--- src/rtl/ad9122_cfg_seq.sv ---
// ad9122_cfg_seq: buffers ARM register words and hands them one at a time to the AD9122 SPI engine.
// Define AD9122_INIT_TABLE_EN to replay a fixed power-up register table before serving the FIFO.
module ad9122_cfg_seq #(
   parameter int unsigned FIFO_DEPTH  = 4,
   parameter int unsigned TIMEOUT_CYC = 4096,
   parameter int unsigned GAP_CYC     = 4
) (
   input  logic        CLK,
   input  logic        RST,
   input  logic        ARM_WR,
   input  logic [15:0] ARM_DATA,
   output logic        ARM_FULL,
   input  logic        ERR_CLR,
   output logic        CONFIG_EN,
   output logic [15:0] CONFIG_DATA,
   input  logic        CONFIG_END,
   output logic        BUSY,
   output logic        INIT_DONE,
   output logic        OVF_ERR,
   output logic        TO_ERR
);

   localparam int unsigned AW = (FIFO_DEPTH > 1) ? $clog2(FIFO_DEPTH) : 1;
   localparam int unsigned CW = $clog2(FIFO_DEPTH + 1);
   localparam int unsigned TW = $clog2(TIMEOUT_CYC + 1);
   localparam logic [CW-1:0] FULL_CNT = CW'(FIFO_DEPTH);
   localparam logic [TW-1:0] TO_LAST  = TW'(TIMEOUT_CYC - 1);
   localparam logic [7:0]    GAP_LAST = 8'(GAP_CYC - 1);

`ifdef AD9122_INIT_TABLE_EN
   typedef enum logic [1:0] {StIdle, StIssue, StGap, StInit} state_e;

   function automatic logic [15:0] init_word(input logic [3:0] idx);
      case (idx)
         4'd0:    init_word = 16'h0020;
         4'd1:    init_word = 16'h0000;
         4'd2:    init_word = 16'h1048;
         4'd3:    init_word = 16'h1600;
         4'd4:    init_word = 16'h1705;
         4'd5:    init_word = 16'h1BE0;
         4'd6:    init_word = 16'h1C01;
         4'd7:    init_word = 16'h1D00;
         4'd8:    init_word = 16'h1E01;
         4'd9:    init_word = 16'h1803;
         4'd10:   init_word = 16'h1800;
         4'd11:   init_word = 16'h40FF;
         4'd12:   init_word = 16'h4103;
         4'd13:   init_word = 16'h44FF;
         4'd14:   init_word = 16'h4503;
         default: init_word = 16'h0000;
      endcase
   endfunction

   logic [3:0] idx_q, idx_d;
   logic       init_done_q, init_done_d;
`else
   typedef enum logic [1:0] {StIdle, StIssue, StGap} state_e;
`endif

   state_e        state_q, state_d;
   logic [15:0]   mem_q [FIFO_DEPTH];
   logic [AW-1:0] wr_ptr_q, rd_ptr_q;
   logic [CW-1:0] cnt_q;
   logic [TW-1:0] to_cnt_q, to_cnt_d;
   logic [7:0]    gap_cnt_q, gap_cnt_d;
   logic          en_q, en_d;
   logic [15:0]   data_q, data_d;
   logic          ovf_q, to_q;
   logic          pop, push, ovf_set, to_set;

   // A write into a full FIFO still lands when the FSM pops in the same cycle.
   assign ARM_FULL = (cnt_q == FULL_CNT);
   assign push     = ARM_WR && (!ARM_FULL || pop);
   assign ovf_set  = ARM_WR && ARM_FULL && !pop;

   always_ff @(posedge CLK) begin
      if (push) begin
         mem_q[wr_ptr_q] <= ARM_DATA;
      end
   end

   always_ff @(posedge CLK) begin
      if (RST) begin
         wr_ptr_q <= '0;
         rd_ptr_q <= '0;
         cnt_q    <= '0;
      end else begin
         if (push) wr_ptr_q <= wr_ptr_q + AW'(1);
         if (pop)  rd_ptr_q <= rd_ptr_q + AW'(1);
         if (push && !pop)      cnt_q <= cnt_q + CW'(1);
         else if (pop && !push) cnt_q <= cnt_q - CW'(1);
      end
   end

   always_comb begin
      state_d   = state_q;
      to_cnt_d  = to_cnt_q;
      gap_cnt_d = gap_cnt_q;
      en_d      = en_q;
      data_d    = data_q;
      pop       = 1'b0;
      to_set    = 1'b0;
`ifdef AD9122_INIT_TABLE_EN
      idx_d       = idx_q;
      init_done_d = init_done_q;
`endif
      unique case (state_q)
         StIdle: begin
            if (cnt_q != '0) begin
               pop      = 1'b1;
               data_d   = mem_q[rd_ptr_q];
               en_d     = 1'b1;
               to_cnt_d = '0;
               state_d  = StIssue;
            end
         end
         StIssue: begin
            // END on the final timeout cycle is still a clean completion.
            if (CONFIG_END) begin
               en_d      = 1'b0;
               gap_cnt_d = '0;
               state_d   = StGap;
            end else if (to_cnt_q == TO_LAST) begin
               en_d      = 1'b0;
               to_set    = 1'b1;
               gap_cnt_d = '0;
               state_d   = StGap;
            end else begin
               to_cnt_d = to_cnt_q + TW'(1);
            end
         end
         StGap: begin
            if (gap_cnt_q == GAP_LAST) begin
`ifdef AD9122_INIT_TABLE_EN
               if (idx_q == 4'd15) begin
                  init_done_d = 1'b1;
                  state_d     = StIdle;
               end else begin
                  state_d = StInit;
               end
`else
               state_d = StIdle;
`endif
            end else begin
               gap_cnt_d = gap_cnt_q + 8'd1;
            end
         end
`ifdef AD9122_INIT_TABLE_EN
         StInit: begin
            data_d   = init_word(idx_q);
            en_d     = 1'b1;
            to_cnt_d = '0;
            idx_d    = idx_q + 4'd1;
            state_d  = StIssue;
         end
`endif
         default: state_d = StIdle;
      endcase
   end

   always_ff @(posedge CLK) begin
      if (RST) begin
`ifdef AD9122_INIT_TABLE_EN
         state_q     <= StInit;
         idx_q       <= '0;
         init_done_q <= 1'b0;
`else
         state_q     <= StIdle;
`endif
         to_cnt_q  <= '0;
         gap_cnt_q <= '0;
         en_q      <= 1'b0;
         data_q    <= 16'h0000;
         ovf_q     <= 1'b0;
         to_q      <= 1'b0;
      end else begin
`ifdef AD9122_INIT_TABLE_EN
         idx_q       <= idx_d;
         init_done_q <= init_done_d;
`endif
         state_q   <= state_d;
         to_cnt_q  <= to_cnt_d;
         gap_cnt_q <= gap_cnt_d;
         en_q      <= en_d;
         data_q    <= data_d;
         // A new error in the clearing cycle keeps the flag set.
         ovf_q     <= ovf_set ? 1'b1 : (ERR_CLR ? 1'b0 : ovf_q);
         to_q      <= to_set  ? 1'b1 : (ERR_CLR ? 1'b0 : to_q);
      end
   end

   assign CONFIG_EN   = en_q;
   assign CONFIG_DATA = data_q;
   assign OVF_ERR     = ovf_q;
   assign TO_ERR      = to_q;
   assign BUSY        = (state_q != StIdle) || (cnt_q != '0);
`ifdef AD9122_INIT_TABLE_EN
   assign INIT_DONE   = init_done_q;
`else
   assign INIT_DONE   = 1'b1;
`endif

endmodule

--- config.mk ---
export PLATFORM = ihp-sg13g2
export DESIGN_NAME = ad9122_cfg_seq
export DESIGN_NICKNAME = d
export VERILOG_FILES = /design/src/rtl/ad9122_cfg_seq.sv
export SDC_FILE = /design/constraint.sdc
export NUM_CORES = 1
export LEC_CHECK = 0
export ABC_CLOCK_PERIOD_IN_PS = 1800
export BUFFER_PORTS_ARGS = -buffer_cell sg13g2_buf_4
export CAP_MARGIN = 10
export CORE_MARGIN = 20
export CORE_UTILIZATION = 55
export CTS_BUF_LIST = sg13g2_buf_8
export DETAILED_ROUTE_END_ITERATION = 6
export PLACE_DENSITY = 0.86
export REMOVE_ABC_BUFFERS = 1
export SLEW_MARGIN = 15
export SYNTH_ARGS = -nofsm -noshare
export SYNTH_HDL_FRONTEND = slang
export SYNTH_SLANG_ARGS = --single-unit
--- constraint.sdc ---
create_clock -name CLK -period 1.8 [get_ports CLK]
set_clock_uncertainty 0.1 [all_clocks]
set_input_delay 0.18 -clock CLK [delete_from_list [all_inputs] [get_ports CLK]]
set_output_delay 0.18 -clock CLK [all_outputs]
set_load 0.02 [all_outputs]
# Word-level counts from Yosys, hierarchy flattened
# Memories as Yosys holds them, arrays and structs flattened. A register that Yosys moved wholly into a read port is not among the register bits.
# Cells that the tools add are included.
[totals]
n_memories = 1
output_inout_bits = 22
input_bits = 21
register_bits = 33
mem_bits_rw = 64
elab_cells = 79
[mem_list]
columns = ["name", "depth", "word_bits", "read_ports", "rd_ports_with_merged_regs", "write_ports", "line_no", "text"]
rows = [
  ["mem_q", 4, 16, 1, 1, 1, "61", "logic [15:0] mem_q [FIFO_DEPTH];"],
]
[op_classes]
add_sub_neg = 6
n_reduce_logical = 23
n_eq_ne = 11
n_mux = 29
[op_table]
columns = ["operator", "count"]
rows = [
  ["13-bit 2-to-1 mux", 3],
  ["13-bit case mux with 2 select lines", 1],
  ["8-bit 2-to-1 mux", 3],
  ["8-bit case mux with 2 select lines", 1],
  ["13-bit by 1-bit adder with 13-bit output (second input constant)", 1],
  ["13-bit by 12-bit equality test with 1-bit output (second input constant)", 1],
  ["1-bit 2-to-1 mux", 13],
  ["2-bit nonzero test", 6],
  ["2-bit != test (second input constant)", 5],
  ["3-bit AND reduction", 3],
  ["8-bit by 1-bit adder with 8-bit output (second input constant)", 1],
  ["8-bit by 2-bit equality test with 1-bit output (second input constant)", 1],
  ["2-bit 2-to-1 mux", 4],
  ["3-bit 2-to-1 mux", 2],
  ["2-bit case mux with 3 select lines", 1],
  ["1-bit logical AND", 5],
  ["2-bit by 1-bit adder with 2-bit output (second input constant)", 2],
  ["4-bit AND reduction", 1],
  ["3-bit by 1-bit adder with 3-bit output (second input constant)", 1],
  ["3-bit equality test (second input constant)", 1],
  ["1-bit zero test", 3],
  ["3-bit != test (second input constant)", 1],
  ["3-bit nonzero test", 1],
  ["3-bit by 1-bit subtractor with 3-bit output (second input constant)", 1],
  ["6 further kinds", 7],
]

# Depth between registers and ports, before layout
# Gate-level depths: netlist (run 1).
[depth]
word_depth = 9
ltp_mapped = 8
ltp_nobuf = 5

# Worst setup path before layout (run 1)
# OpenSTA, ideal clock, no wires.
[synth_path]
path_type = "reg2reg"
from = "register cnt_q[2]"
to = "memory mem_q[3][10]"
period_less_slack_ns = 1.323
setup_time_ns = 0.122
required_ns = 1.578
stages_incl_launch_ff = 8
path_slack_ns = 0.477
t_arrival_ns = 1.101
path_buffers = 2
path_cell_list = "dfrbpq_1 > inv_1 > nor3_2 > a21oi_2 > nand3_1 > buf_2 > buf_4 > mux2_1"
[synth_via]
word_cells_on_any_way = 9
classes_between = "eq/ne: 1; mux: 4; reduce/logical: 4"
[synth_rtl]
columns = ["item", "line_no", "text"]
rows = [
  ["from (decl)", "63", "logic [CW-1:0] cnt_q;"],
  ["from (signal assigned)", "90", "if (push && !pop) cnt_q <= cnt_q + CW'(1);"],
  ["from (signal assigned)", "91", "else if (pop && !push) cnt_q <= cnt_q - CW'(1);"],
  ["3-bit equality test", "72", "assign ARM_FULL = (cnt_q == FULL_CNT);"],
  ["net ARM_FULL", "12", "output logic ARM_FULL,"],
  ["1-bit zero test", "73", "assign push = ARM_WR && (!ARM_FULL || pop);"],
  ["1-bit logical OR", "73", ""],
  ["1-bit logical AND", "73", ""],
  ["1-bit 2-to-1 mux", "77", "if (push) begin"],
  ["1-bit 2-to-1 mux (not written as such)", "78", "mem_q[wr_ptr_q] <= ARM_DATA;"],
  ["to (decl)", "61", ""],
]
# The timed path passes the listed nets, and every way through them passes these cells.

# Worst setup path in the final report (run 1)
[layout_path]
from = "register to_cnt_q[1]"
to = "register to_cnt_q[10]"
[layout_via]
elab_chain_cells = 4
word_cells_on_any_way = 7
classes_between = "add/sub: 1; eq/ne: 2; mux: 3; reduce/logical: 1"
[layout_lines]
columns = ["item", "line_no", "text"]
rows = [
  ["from (decl)", "64", "logic [TW-1:0] to_cnt_q, to_cnt_d;"],
  ["from (signal assigned)", "182", "to_cnt_q <= to_cnt_d;"],
  ["13-bit by 1-bit adder with 13-bit output", "129", "to_cnt_d = to_cnt_q + TW'(1);"],
  ["13-bit 2-to-1 mux", "123", "end else if (to_cnt_q == TO_LAST) begin"],
  ["13-bit 2-to-1 mux", "119", "if (CONFIG_END) begin"],
  ["13-bit case mux with 2 select lines", "107", "unique case (state_q)"],
]
# Parallel ways exist; a longest one is shown, timed or not. The select of a mux whose other input is x is not followed.
# A chain may end at the register's enable or synchronous reset.

==> impl_metrics.tcl, run 1 <==
set metrics [dict create \
    syn_inst 464 \
    number_of_antenna_violations_at_the_first_check_in_global_routing 0 \
    initial_utilization_pct 57.5 \
    postRouteAntennaNets 0 \
    final_cell_mix "tiehi, dfrbpq_1, mux2_1" \
    critical_path.cell_chain "nand3_1 > nor4_2 > a21o_2 > buf_1 > o21ai_1 > a21oi_1" \
    synth_seq_cells 113 \
    status "complete, but fails checks" \
    clkSinkCount 113 \
    max_slew_margin_pct 83.8 \
    final.min_clock_period_ns 1.65 \
    synth_cell_types 36 \
    clk_pin_slew_ns 0.02 \
    synthesis.area_mm2 0.00989 \
    final_layout_size_suffix_gt1_share_pct 15.9 \
    antenna_cells_inserted 0 \
    well_tap_count 0 \
    yosysSeqAreaShare_pct 56.0 \
    gr-usage-all-layers_pct 8.64 \
    post-cts-setup-buffer-count 0 \
    critical_path_buf_inv_count 1 \
    failed_checks "max-fanout violations" \
    cts_tree "built" \
    insertion_delay_ns 0.30 \
    chipHeight_um 174 \
    fp.dieArea_mm2 0.0303 \
    io_buffers 41 \
    required_ns 1.86 \
    via_count_of_the_first_global_routing_pass 4265 \
    vdd_ir_drop_max_mv 5.42 \
    boundaryPins 43 \
    finalSetupTns_ns 0 \
    power.density_cell_area_mw_per_mm2 699 \
    min-delay-path-class "in2reg" \
    clockBufferDepth 3 \
    top_cell_family_by_delay_on_the_critical_path "simple AND/OR/NAND/NOR gates" \
    total_leakage_power_nw 384 \
    drt_wl_total_um 19200 \
    grt_first_pass_wirelength_um 30300 \
    max_fanout_on_critical_path 8 \
    worst_path_largest_cell_delay_ns 0.32 \
    clk_tree_root_cell "buf_8" \
    critPathLaunchType "register" \
    critPathArrivalTime_ns 1.71 \
    endpoint_kind "register" \
    final_min_period_over_clock_period_pct 91.9 \
    critical_path.slowest_cell "nor4_2" \
    dr.first_iter.drc_count 274 \
    timing.setup.critical_path_class "reg2reg" \
    fillers 706 \
    syn_avg_cell_area_um2 21.3 \
    finalWeightedCongestion 0.493 \
    most_frequent_standard_cell_in_the_layout_excluding_fill_and_tap_cells "tiehi" \
    route.detailed.drc 0 \
    htree_num_levels 5 \
    final-max-slew-violation-count 0 \
    setup_viol 0 \
    grt.overflow.total 0 \
    finalInstanceArea_mm2 0.0127 \
    post_drt_wl_per_cell_um 27.4 \
    area_of_the_core_region_mm2 0.0172 \
    fp.dieW_um 174 \
    routed-via-count 4106 \
    synth-warning-count 1 \
    cap_violations 0 \
    report.final.hold_viol_count 0 \
    grt_start_max_net_pins 17 \
    rows 34 \
    first_pass_iters 4 \
    via_per_inst 5.88 \
    worstMarginPinSlew_ns 0.405 \
    fanout_violations 1 \
    area_growth_pct 28.2 \
    dp_hpwl_um 12800 \
    fmaxAchievable_mhz 604 \
    grt_setup_unrepaired "no" \
    dp_area_mm2 0.0111 \
    cts_inserted_buffers 49 \
    design.final.nets 706 \
]
==> metal layers <==
metal	global-route usage [%]	vias up	routed length (um)
Metal1	-	2088	-
Metal2	24.6	1859	11100
Metal5	0	-	0
Metal3	11.2	159	7040
Metal4	0.533	0	995
==> layout make-up <==
cell class	count	area, um2	share of cell area, %
Timing Repair Buffer	92	1150	9.10
Multi-Input combinational cell	300	3840	30.3
Sequential cell	113	5540	43.7
Clock inverter	15	81.6	0.644
Tie cell	114	827	6.52
Clock buffer	49	1160	9.11
Inverter	15	81.6	0.644
==> logic make-up (layout without fill, tap and decap cells) <==
group / after synthesis / count (layout) / synth area share, %
AOI/OAI and AO/OA: 71 / 71 / 7.08
xor gates and xnor gates: 4 / 4 / 0.587
muxes: 82 / 82 / 18.3
other: 1 / 114 / 0.0734
and+or+nand+nor: 143 / 143 / 12.9
DFF: 113 / 113 / 56.0
buffers and inverters: 50 / 171 / 5.06
==> final timing paths <==
| kind | slack [ns] | cells after the start | end | start |
|---|---|---|---|---|
| max | 0.15 | 6 | to_cnt_q[10] | to_cnt_q[1] |
| min | 0.06 | 4 | TO_ERR | CONFIG_END |
| max reg2reg | 0.15 | 6 | to_cnt_q[10] | to_cnt_q[1] |
| min reg2reg | 0.20 | 2 | CONFIG_DATA[14] | CONFIG_DATA[14] |
==> timing repair <==
item                                    CTS  global route
endpoints found under the hold margin    63             0
hold buffers                             18             0
gates resized for setup                   0             0
endpoints found under the setup margin    0             0
==> where the power goes <==
group | internal, mW | switching (mW) | total [mW]
Clock | 2.01 | 0.953 | 2.96
Sequential | 4.16 | 0.269 | 4.43
Combinational | 0.804 | 0.665 | 1.47
==> through the flow <==
| step | util (%) | hold WS [ns] | setup slack [ns] | total power, mW | cells |
|---|---|---|---|---|---|
| 2_1_floorplan | - | 0.133 | -0.0394 | 5.33 | 542 |
| 3_3_place_gp | 64.8 | 0.185 | 0.315 | 5.77 | 616 |
| 3_5_place_dp | 64.8 | 0.196 | 0.207 | 5.84 | 616 |
| 4_1_cts | 73.7 | 0.0531 | 0.197 | 8.84 | 698 |
| 6_report | 73.7 | 0.0603 | 0.145 | 8.86 | 698 |
| 5_1_grt | 73.7 | 0.0530 | 0.0449 | 9.15 | 698 |
==> worst min-delay path: cells and delay by family <==
family                 cells  cell delay (ns)
buffers and inverters      1             0.08
AOI/OAI and AO/OA          1             0.06
and+or+nand+nor            2             0.10
==> cell usage after synthesis (all sizes together) <==
cell	n	area share, %
mux4	16	6.2
and3	2	0.26
dfrbpq	113	56
xnor2	2	0.29
inv	15	0.83
a22oi	1	0.11
or2	2	0.18
a221oi	2	0.29
and4	3	0.44
or3	3	0.39
and2	7	0.64
mux2	66	12
nor3	17	1.9
nand2	48	3.5
o21ai	13	1.2
nand3	16	1.5
xor2	2	0.29
nor2b	4	0.40
nand2b	6	0.55
tiehi	1	0.073
nor2	24	1.8
a21o	4	0.53
buf	35	4.2
nand4	4	0.44
nor4	7	0.88
a21oi	51	5.0
==> flip-flops by register name (all words and copies together), names as in the netlist <==
signal,count
cnt_q,3
state_q,2
OVF_ERR,1
to_cnt_q,13
CONFIG_EN,1
wr_ptr_q,2
mem_q,64
CONFIG_DATA,16
TO_ERR,1
gap_cnt_q,8
rd_ptr_q,2
Note: power is estimated with default switching activity, not from simulation.
==> run 2, diff against run 1 <==
--- a/config.mk
+++ b/config.mk
@@ -6,13 +6,15 @@
 export NUM_CORES = 1
 export LEC_CHECK = 0
 export ABC_CLOCK_PERIOD_IN_PS = 1800
-export BUFFER_PORTS_ARGS = -buffer_cell sg13g2_buf_4
+export BUFFER_PORTS_ARGS = -buffer_cell sg13g2_buf_2
 export CAP_MARGIN = 10
+export CELL_PAD_IN_SITES_DETAIL_PLACEMENT = 0
+export CELL_PAD_IN_SITES_GLOBAL_PLACEMENT = 1
 export CORE_MARGIN = 20
-export CORE_UTILIZATION = 55
+export CORE_UTILIZATION = 51
 export CTS_BUF_LIST = sg13g2_buf_8
 export DETAILED_ROUTE_END_ITERATION = 6
-export PLACE_DENSITY = 0.86
+export PLACE_DENSITY = 0.92
 export REMOVE_ABC_BUFFERS = 1
 export SLEW_MARGIN = 15
 export SYNTH_ARGS = -nofsm -noshare
==> run 2 against run 1 <==
Compared with the run above: the run still ends with max-fanout violations unresolved; clock power is 2% lower; register-to-register slack better by 0.03 ns; die area is 6.0% higher; final cell count is 0.57% lower; flip-flop and latch count stayed put; non-clock buffer count is 4 lower; clock-buffer cell count stayed put; final area is 2.1% lower; via count is 4.0% lower; worst setup slack better by 0.026 ns; global-route usage is 1.3 points lower; utilization is 7.9 points lower; largest cell class unchanged.
==> impl_metrics.tcl, run 2 (synthesis results as in run 1) <==
set metrics [dict create \
    cts-hold-fix-buffers 14 \
    cap_violations 0 \
    chipHeight_um 179 \
    post-cts-setup-buffer-count 0 \
    grt_first_pass_wirelength_um 27100 \
    fp.dieArea_mm2 0.0321 \
    hold_path.startpoint "ERR_CLR" \
    largest_register_ff_count 64 \
    total_leakage_power_nw 493 \
    finalWeightedCongestion 0.488 \
    status "complete, but fails checks" \
    number_of_antenna_violations_at_the_first_check_in_global_routing 0 \
    grt_start_max_net_pins 17 \
    rows 36 \
    final_hold_slack_ns 0.00705 \
    endpoint_kind "register" \
    max_slew_margin_pct 79.8 \
    first_pass_iters 4 \
    grt_setup_unrepaired "no" \
    timing.setup.critical_path_class "reg2reg" \
    cts_inserted_buffers 49 \
    post_drt_wl_per_cell_um 24.3 \
    cts_tree "built" \
    fmaxAchievable_mhz 614 \
    clk_tree_root_cell "buf_8" \
    area_of_the_core_region_mm2 0.0189 \
    dr.first_iter.drc_count 122 \
    via_per_inst 5.68 \
    postRouteAntennaNets 0 \
    htree_num_levels 5 \
    routed-via-count 3943 \
    final_layout_size_suffix_gt1_share_pct 16.1 \
    via_count_of_the_first_global_routing_pass 4184 \
    required_ns 1.86 \
    clockBufferDepth 3 \
    area_growth_pct 25.5 \
    final-max-slew-violation-count 0 \
    startpoint_of_the_worst_slack_reg_to_reg_timing_path "to_cnt_q[1]" \
    initial_utilization_pct 52.4 \
    route.detailed.drc 0 \
    critPathArrivalTime_ns 1.69 \
    largest_register "mem_q" \
    final.min_clock_period_ns 1.63 \
    final_min_period_over_clock_period_pct 90.5 \
    power.density_cell_area_mw_per_mm2 700 \
    clk_pin_slew_ns 0.02 \
    report.final.hold_viol_count 0 \
    fp.dieW_um 179 \
    gr-usage-all-layers_pct 7.32 \
    fanout_violations 1 \
    min-delay-path-class "in2reg" \
    max_fanout_on_critical_path 8 \
    worstMarginPinSlew_ns 0.507 \
    power_mw 8.69 \
    well_tap_count 0 \
    vdd_ir_drop_max_mv 11.6 \
    io_buffers 41 \
    clkSinkCount 113 \
    grt.overflow.total 0 \
    insertion_delay_ns 0.30 \
    drt_wl_total_um 16900 \
    antenna_cells_inserted 0 \
    design.final.nets 702 \
    boundaryPins 43 \
    setup_viol 0 \
    dp_hpwl_um 12400 \
    crit_path_start "to_cnt_q[1]" \
    critPathLaunchType "register" \
    postCtsResizedCells 0 \
    most_frequent_standard_cell_in_the_layout_excluding_fill_and_tap_cells "tiehi" \
    final_cell_mix "tiehi, dfrbpq_1, mux2_1" \
    failed_checks "max-fanout violations" \
]
-- run 2: cell types whose count changed in the layout (fill, tap and decap cells not counted) --
cell / delta
buf_1: -3
buf_2: +42
buf_4: -41
dlygate4sd3_1: -2
-- run 2: through the flow --
stage                     worst slack (ns)  instance area, um2  std cells  utilization (%)  setup TNS (ns)
after floorplan                    -0.0394               10300        542                -           -1.89
after global placement               0.288               10900        614             57.8               0
after detailed placement             0.217               10900        614             57.8               0
after CTS                            0.206               12400        692             65.6               0
after global routing                0.0277               12400        694             65.8               0
final                                0.171               12400        694             65.8               0
-- run 2: cell type report --
| type | instances | area, um2 |
|---|---|---|
| clock buffer | 49 | 1160 |
| clock inverter | 15 | 81.6 |
| fill | 879 | 6460 |
| inverter | 15 | 81.6 |
| multi-input combinational | 300 | 3840 |
| sequential | 113 | 5540 |
| tie | 114 | 827 |
| timing repair buffer | 88 | 885 |
-- run 2: final timing paths --
check / endpoint / slack [ns] / cells after the start
min: TO_ERR / 0.007 / 4
max: to_cnt_q[0] / 0.17 / 6
min reg2reg: CONFIG_DATA[12] / 0.19 / 2
max reg2reg: to_cnt_q[0] / 0.17 / 6
-- run 2: critical path: stages (launching register included) --
cell	delay, ns
dfrbpq_1	0.23
nand3_1	0.24
nor4_2	0.32
a21o_2	0.24
buf_1	0.18
nand3_1	0.11
a21oi_1	0.08
-- run 2: per-layer routing --
layer | wire [um] | part of all wire [%] | global-route usage (%) | up-vias
Metal1 | - | - | - | 2078
Metal2 | 9740 | 58 | 19.4 | 1779
Metal3 | 6770 | 40 | 10.9 | 84
Metal4 | 360 | 2.1 | 0 | 2
Metal5 | 0 | 0 | 0 | -
-- run 2: power by group --
group          switching [mW]  internal (mW)
Sequential              0.243           4.16
Clock                   0.902           2.01
Combinational           0.632          0.744
Total                    1.78           6.91
==> run 3, diff against run 2 <==
--- a/config.mk
+++ b/config.mk
@@ -5,7 +5,7 @@
 export SDC_FILE = /design/constraint.sdc
 export NUM_CORES = 1
 export LEC_CHECK = 0
-export ABC_CLOCK_PERIOD_IN_PS = 1800
+export ABC_CLOCK_PERIOD_IN_PS = 1760
 export BUFFER_PORTS_ARGS = -buffer_cell sg13g2_buf_2
 export CAP_MARGIN = 10
 export CELL_PAD_IN_SITES_DETAIL_PLACEMENT = 0
@@ -20,3 +20,4 @@
 export SYNTH_ARGS = -nofsm -noshare
 export SYNTH_HDL_FRONTEND = slang
 export SYNTH_SLANG_ARGS = --single-unit
+export TNS_END_PERCENT = 20
==> constraint.sdc (replaced) <==
create_clock -name CLK -period 1.76 [get_ports CLK]
set_clock_uncertainty 0.1 [all_clocks]
set_input_delay 0.176 -clock CLK [delete_from_list [all_inputs] [get_ports CLK]]
set_output_delay 0.176 -clock CLK [all_outputs]
set_load 0.02 [all_outputs]
==> run 3 against run 2 <==
Compared with the run above: the run still ends with max-fanout violations unresolved; combinational power about the same; utilization up 0.12 points; maximum frequency up 5.5%; power up 2.1%; critical endpoint unchanged; largest power group unchanged.
==> impl_metrics.tcl, run 3 (synthesis results as in run 1) <==
set metrics [dict create \
    final_min_period_over_clock_period_pct 87.8 \
    number_of_antenna_violations_at_the_first_check_in_global_routing 0 \
    rrSetupSlack_ns 0.22 \
    endpoint_kind "register" \
    grtUsagemetal4_pct 0 \
    finalSetupTns_ns 0 \
    htree_num_levels 5 \
    startpoint_of_the_worst_slack_reg_to_reg_timing_path "to_cnt_q[1]" \
    critical_path.cell_chain "nand3_1 > nor4_2 > a21o_2 > buf_2 > nand3_1 > a21oi_1" \
    path_common_cell "nand3_1" \
    min-delay-path-class "in2reg" \
    route.detailed.drc 0 \
    postRouteAntennaNets 0 \
    largest_register_ff_count 64 \
    share_of_total_power_consumed_by_net_switching_pct 20.4 \
    clkPwrFrac_pct 33.7 \
    groute.layer.metal3.usage_pct 10.7 \
    internal_power_mw 7.06 \
    fanout_violations 1 \
    area_of_the_core_region_mm2 0.0189 \
    required_ns 1.83 \
    design.final.nets 706 \
    final_hold_slack_ns 0.0524 \
    clk_pin_slew_ns 0.02 \
    critical_path.slowest_cell "nor4_2" \
    fp.dieArea_mm2 0.0321 \
    well_tap_count 0 \
    routed-via-count 3940 \
    share_of_power_burned_in_registers_pct 50.6 \
    largest_register "mem_q" \
    power.density_cell_area_mw_per_mm2 714 \
    clk_tree_root_cell "buf_8" \
    globalRoutemetal2Util_pct 19.6 \
    postCtsResizedCells 0 \
    finalWeightedCongestion 0.487 \
    cts_inserted_buffers 49 \
    total_leakage_power_nw 491 \
    first_pass_iters 4 \
    crit_path_start "to_cnt_q[1]" \
    grt_start_max_net_pins 17 \
    setup_viol 0 \
    report.final.hold_viol_count 0 \
    timing.setup.critical_path_class "reg2reg" \
    cts_tree "built" \
    final_layout_size_suffix_gt1_share_pct 15.6 \
    grt_setup_unrepaired "no" \
    final.min_clock_period_ns 1.54 \
    via_count_of_the_first_global_routing_pass 4131 \
    most_frequent_standard_cell_in_the_layout_excluding_fill_and_tap_cells "tiehi" \
    rows 36 \
    vdd_ir_drop_max_mv 6.35 \
    grt_first_pass_wirelength_um 26500 \
    gr-usage-all-layers_pct 7.32 \
    drt_wl_total_um 16600 \
    initial_utilization_pct 52.4 \
    critPathArrivalTime_ns 1.61 \
    via_per_inst 5.64 \
    insertion_delay_ns 0.30 \
    switchingPower_mw 1.81 \
    final_util_pct 65.9 \
    max_slew_margin_pct 88.0 \
    fmaxAchievable_mhz 647 \
    dp_hpwl_um 12100 \
    area_growth_pct 25.8 \
    critPathLaunchType "register" \
    failed_checks "max-fanout violations" \
    dr.first_iter.drc_count 158 \
    clkSinkCount 113 \
    status "complete, but fails checks" \
    power_frac_comb_pct 15.6 \
    hold_path.startpoint "CONFIG_END" \
    clockBufferDepth 3 \
    chipHeight_um 179 \
    boundaryPins 43 \
    fp.dieW_um 179 \
    io_buffers 41 \
    max_fanout_on_critical_path 8 \
    antenna_cells_inserted 0 \
    gr-max-usage-layer "Metal2" \
    worstMarginPinSlew_ns 0.300 \
    final-max-slew-violation-count 0 \
    cap_violations 0 \
    fillers 872 \
    grt.overflow.total 0 \
    worst_path_largest_cell_delay_ns 0.31 \
    final_cell_mix "tiehi, dfrbpq_1, mux2_1" \
    post_drt_wl_per_cell_um 23.8 \
]
## run 3: cell types whose count changed in the layout (fill, tap and decap cells not counted)
cell | previous run | this run
buf_1 | 24 | 30
buf_2 | 47 | 44
buf_4 | 0 | 1
buf_8 | 50 | 49
dlygate4sd3_1 | 16 | 17
## run 3: metal layers
| metal | vias to the layer above | routed length (um) |
|---|---|---|
| Metal4 | 0 | 266 |
| Metal2 | 1804 | 9570 |
| Metal1 | 2084 | - |
| Metal3 | 52 | 6780 |
| Metal5 | - | 0 |
## run 3: path summary, 6_finish.rpt
kind                          to  depth (start not counted)
setup / recovery     to_cnt_q[0]                          6
hold / removal            TO_ERR                          4
setup reg to reg     to_cnt_q[0]                          6
hold reg to reg   CONFIG_DATA[0]                          2
## run 3: power by group through the flow
stage / Combinational, mW / Clock (mW) / Sequential [mW]
2_1_floorplan: 0.904 / 0 / 4.55
3_3_place_gp: 1.34 / 0 / 4.50
3_5_place_dp: 1.36 / 0 / 4.52
4_1_cts: 1.39 / 3.02 / 4.50
5_1_grt: 1.51 / 3.17 / 4.54
6_report: 1.39 / 2.99 / 4.49
## run 3: layout make-up
class	instances	area [um2]	share of cell area, %
sequential	113	5540	44.5
multi-input combinational	300	3840	30.9
clock buffer	49	1160	9.29
timing repair buffer	92	909	7.31
tie	114	827	6.65
clock inverter	15	81.6	0.657
inverter	15	81.6	0.657
## run 3: stage by stage
stage                     total power [mW]  worst slack [ns]  instances  area [um2]
final                                 8.87             0.216        698       12400
after global routing                  9.22             0.108        698       12400
after CTS                             8.91             0.228        696       12400
after detailed placement              5.88             0.238        617       10900
after global placement                5.83             0.279        617       10900
after floorplan                       5.45           -0.0794        542       10300
## run 3: critical path: cells and delay by family (launching register included)
| family | cells | cell delay, ns |
|---|---|---|
| compound gates | 2 | 0.31 |
| buf+inv | 1 | 0.14 |
| flops | 1 | 0.23 |
| simple gates | 3 | 0.62 |
## run 3: what timing repair did
action / CTS / global route
setup endpoints to repair: 0 / 0
setup buffers: 0 / 0
endpoints found under the hold margin: 48 / 4
hold buffers: 15 / 2
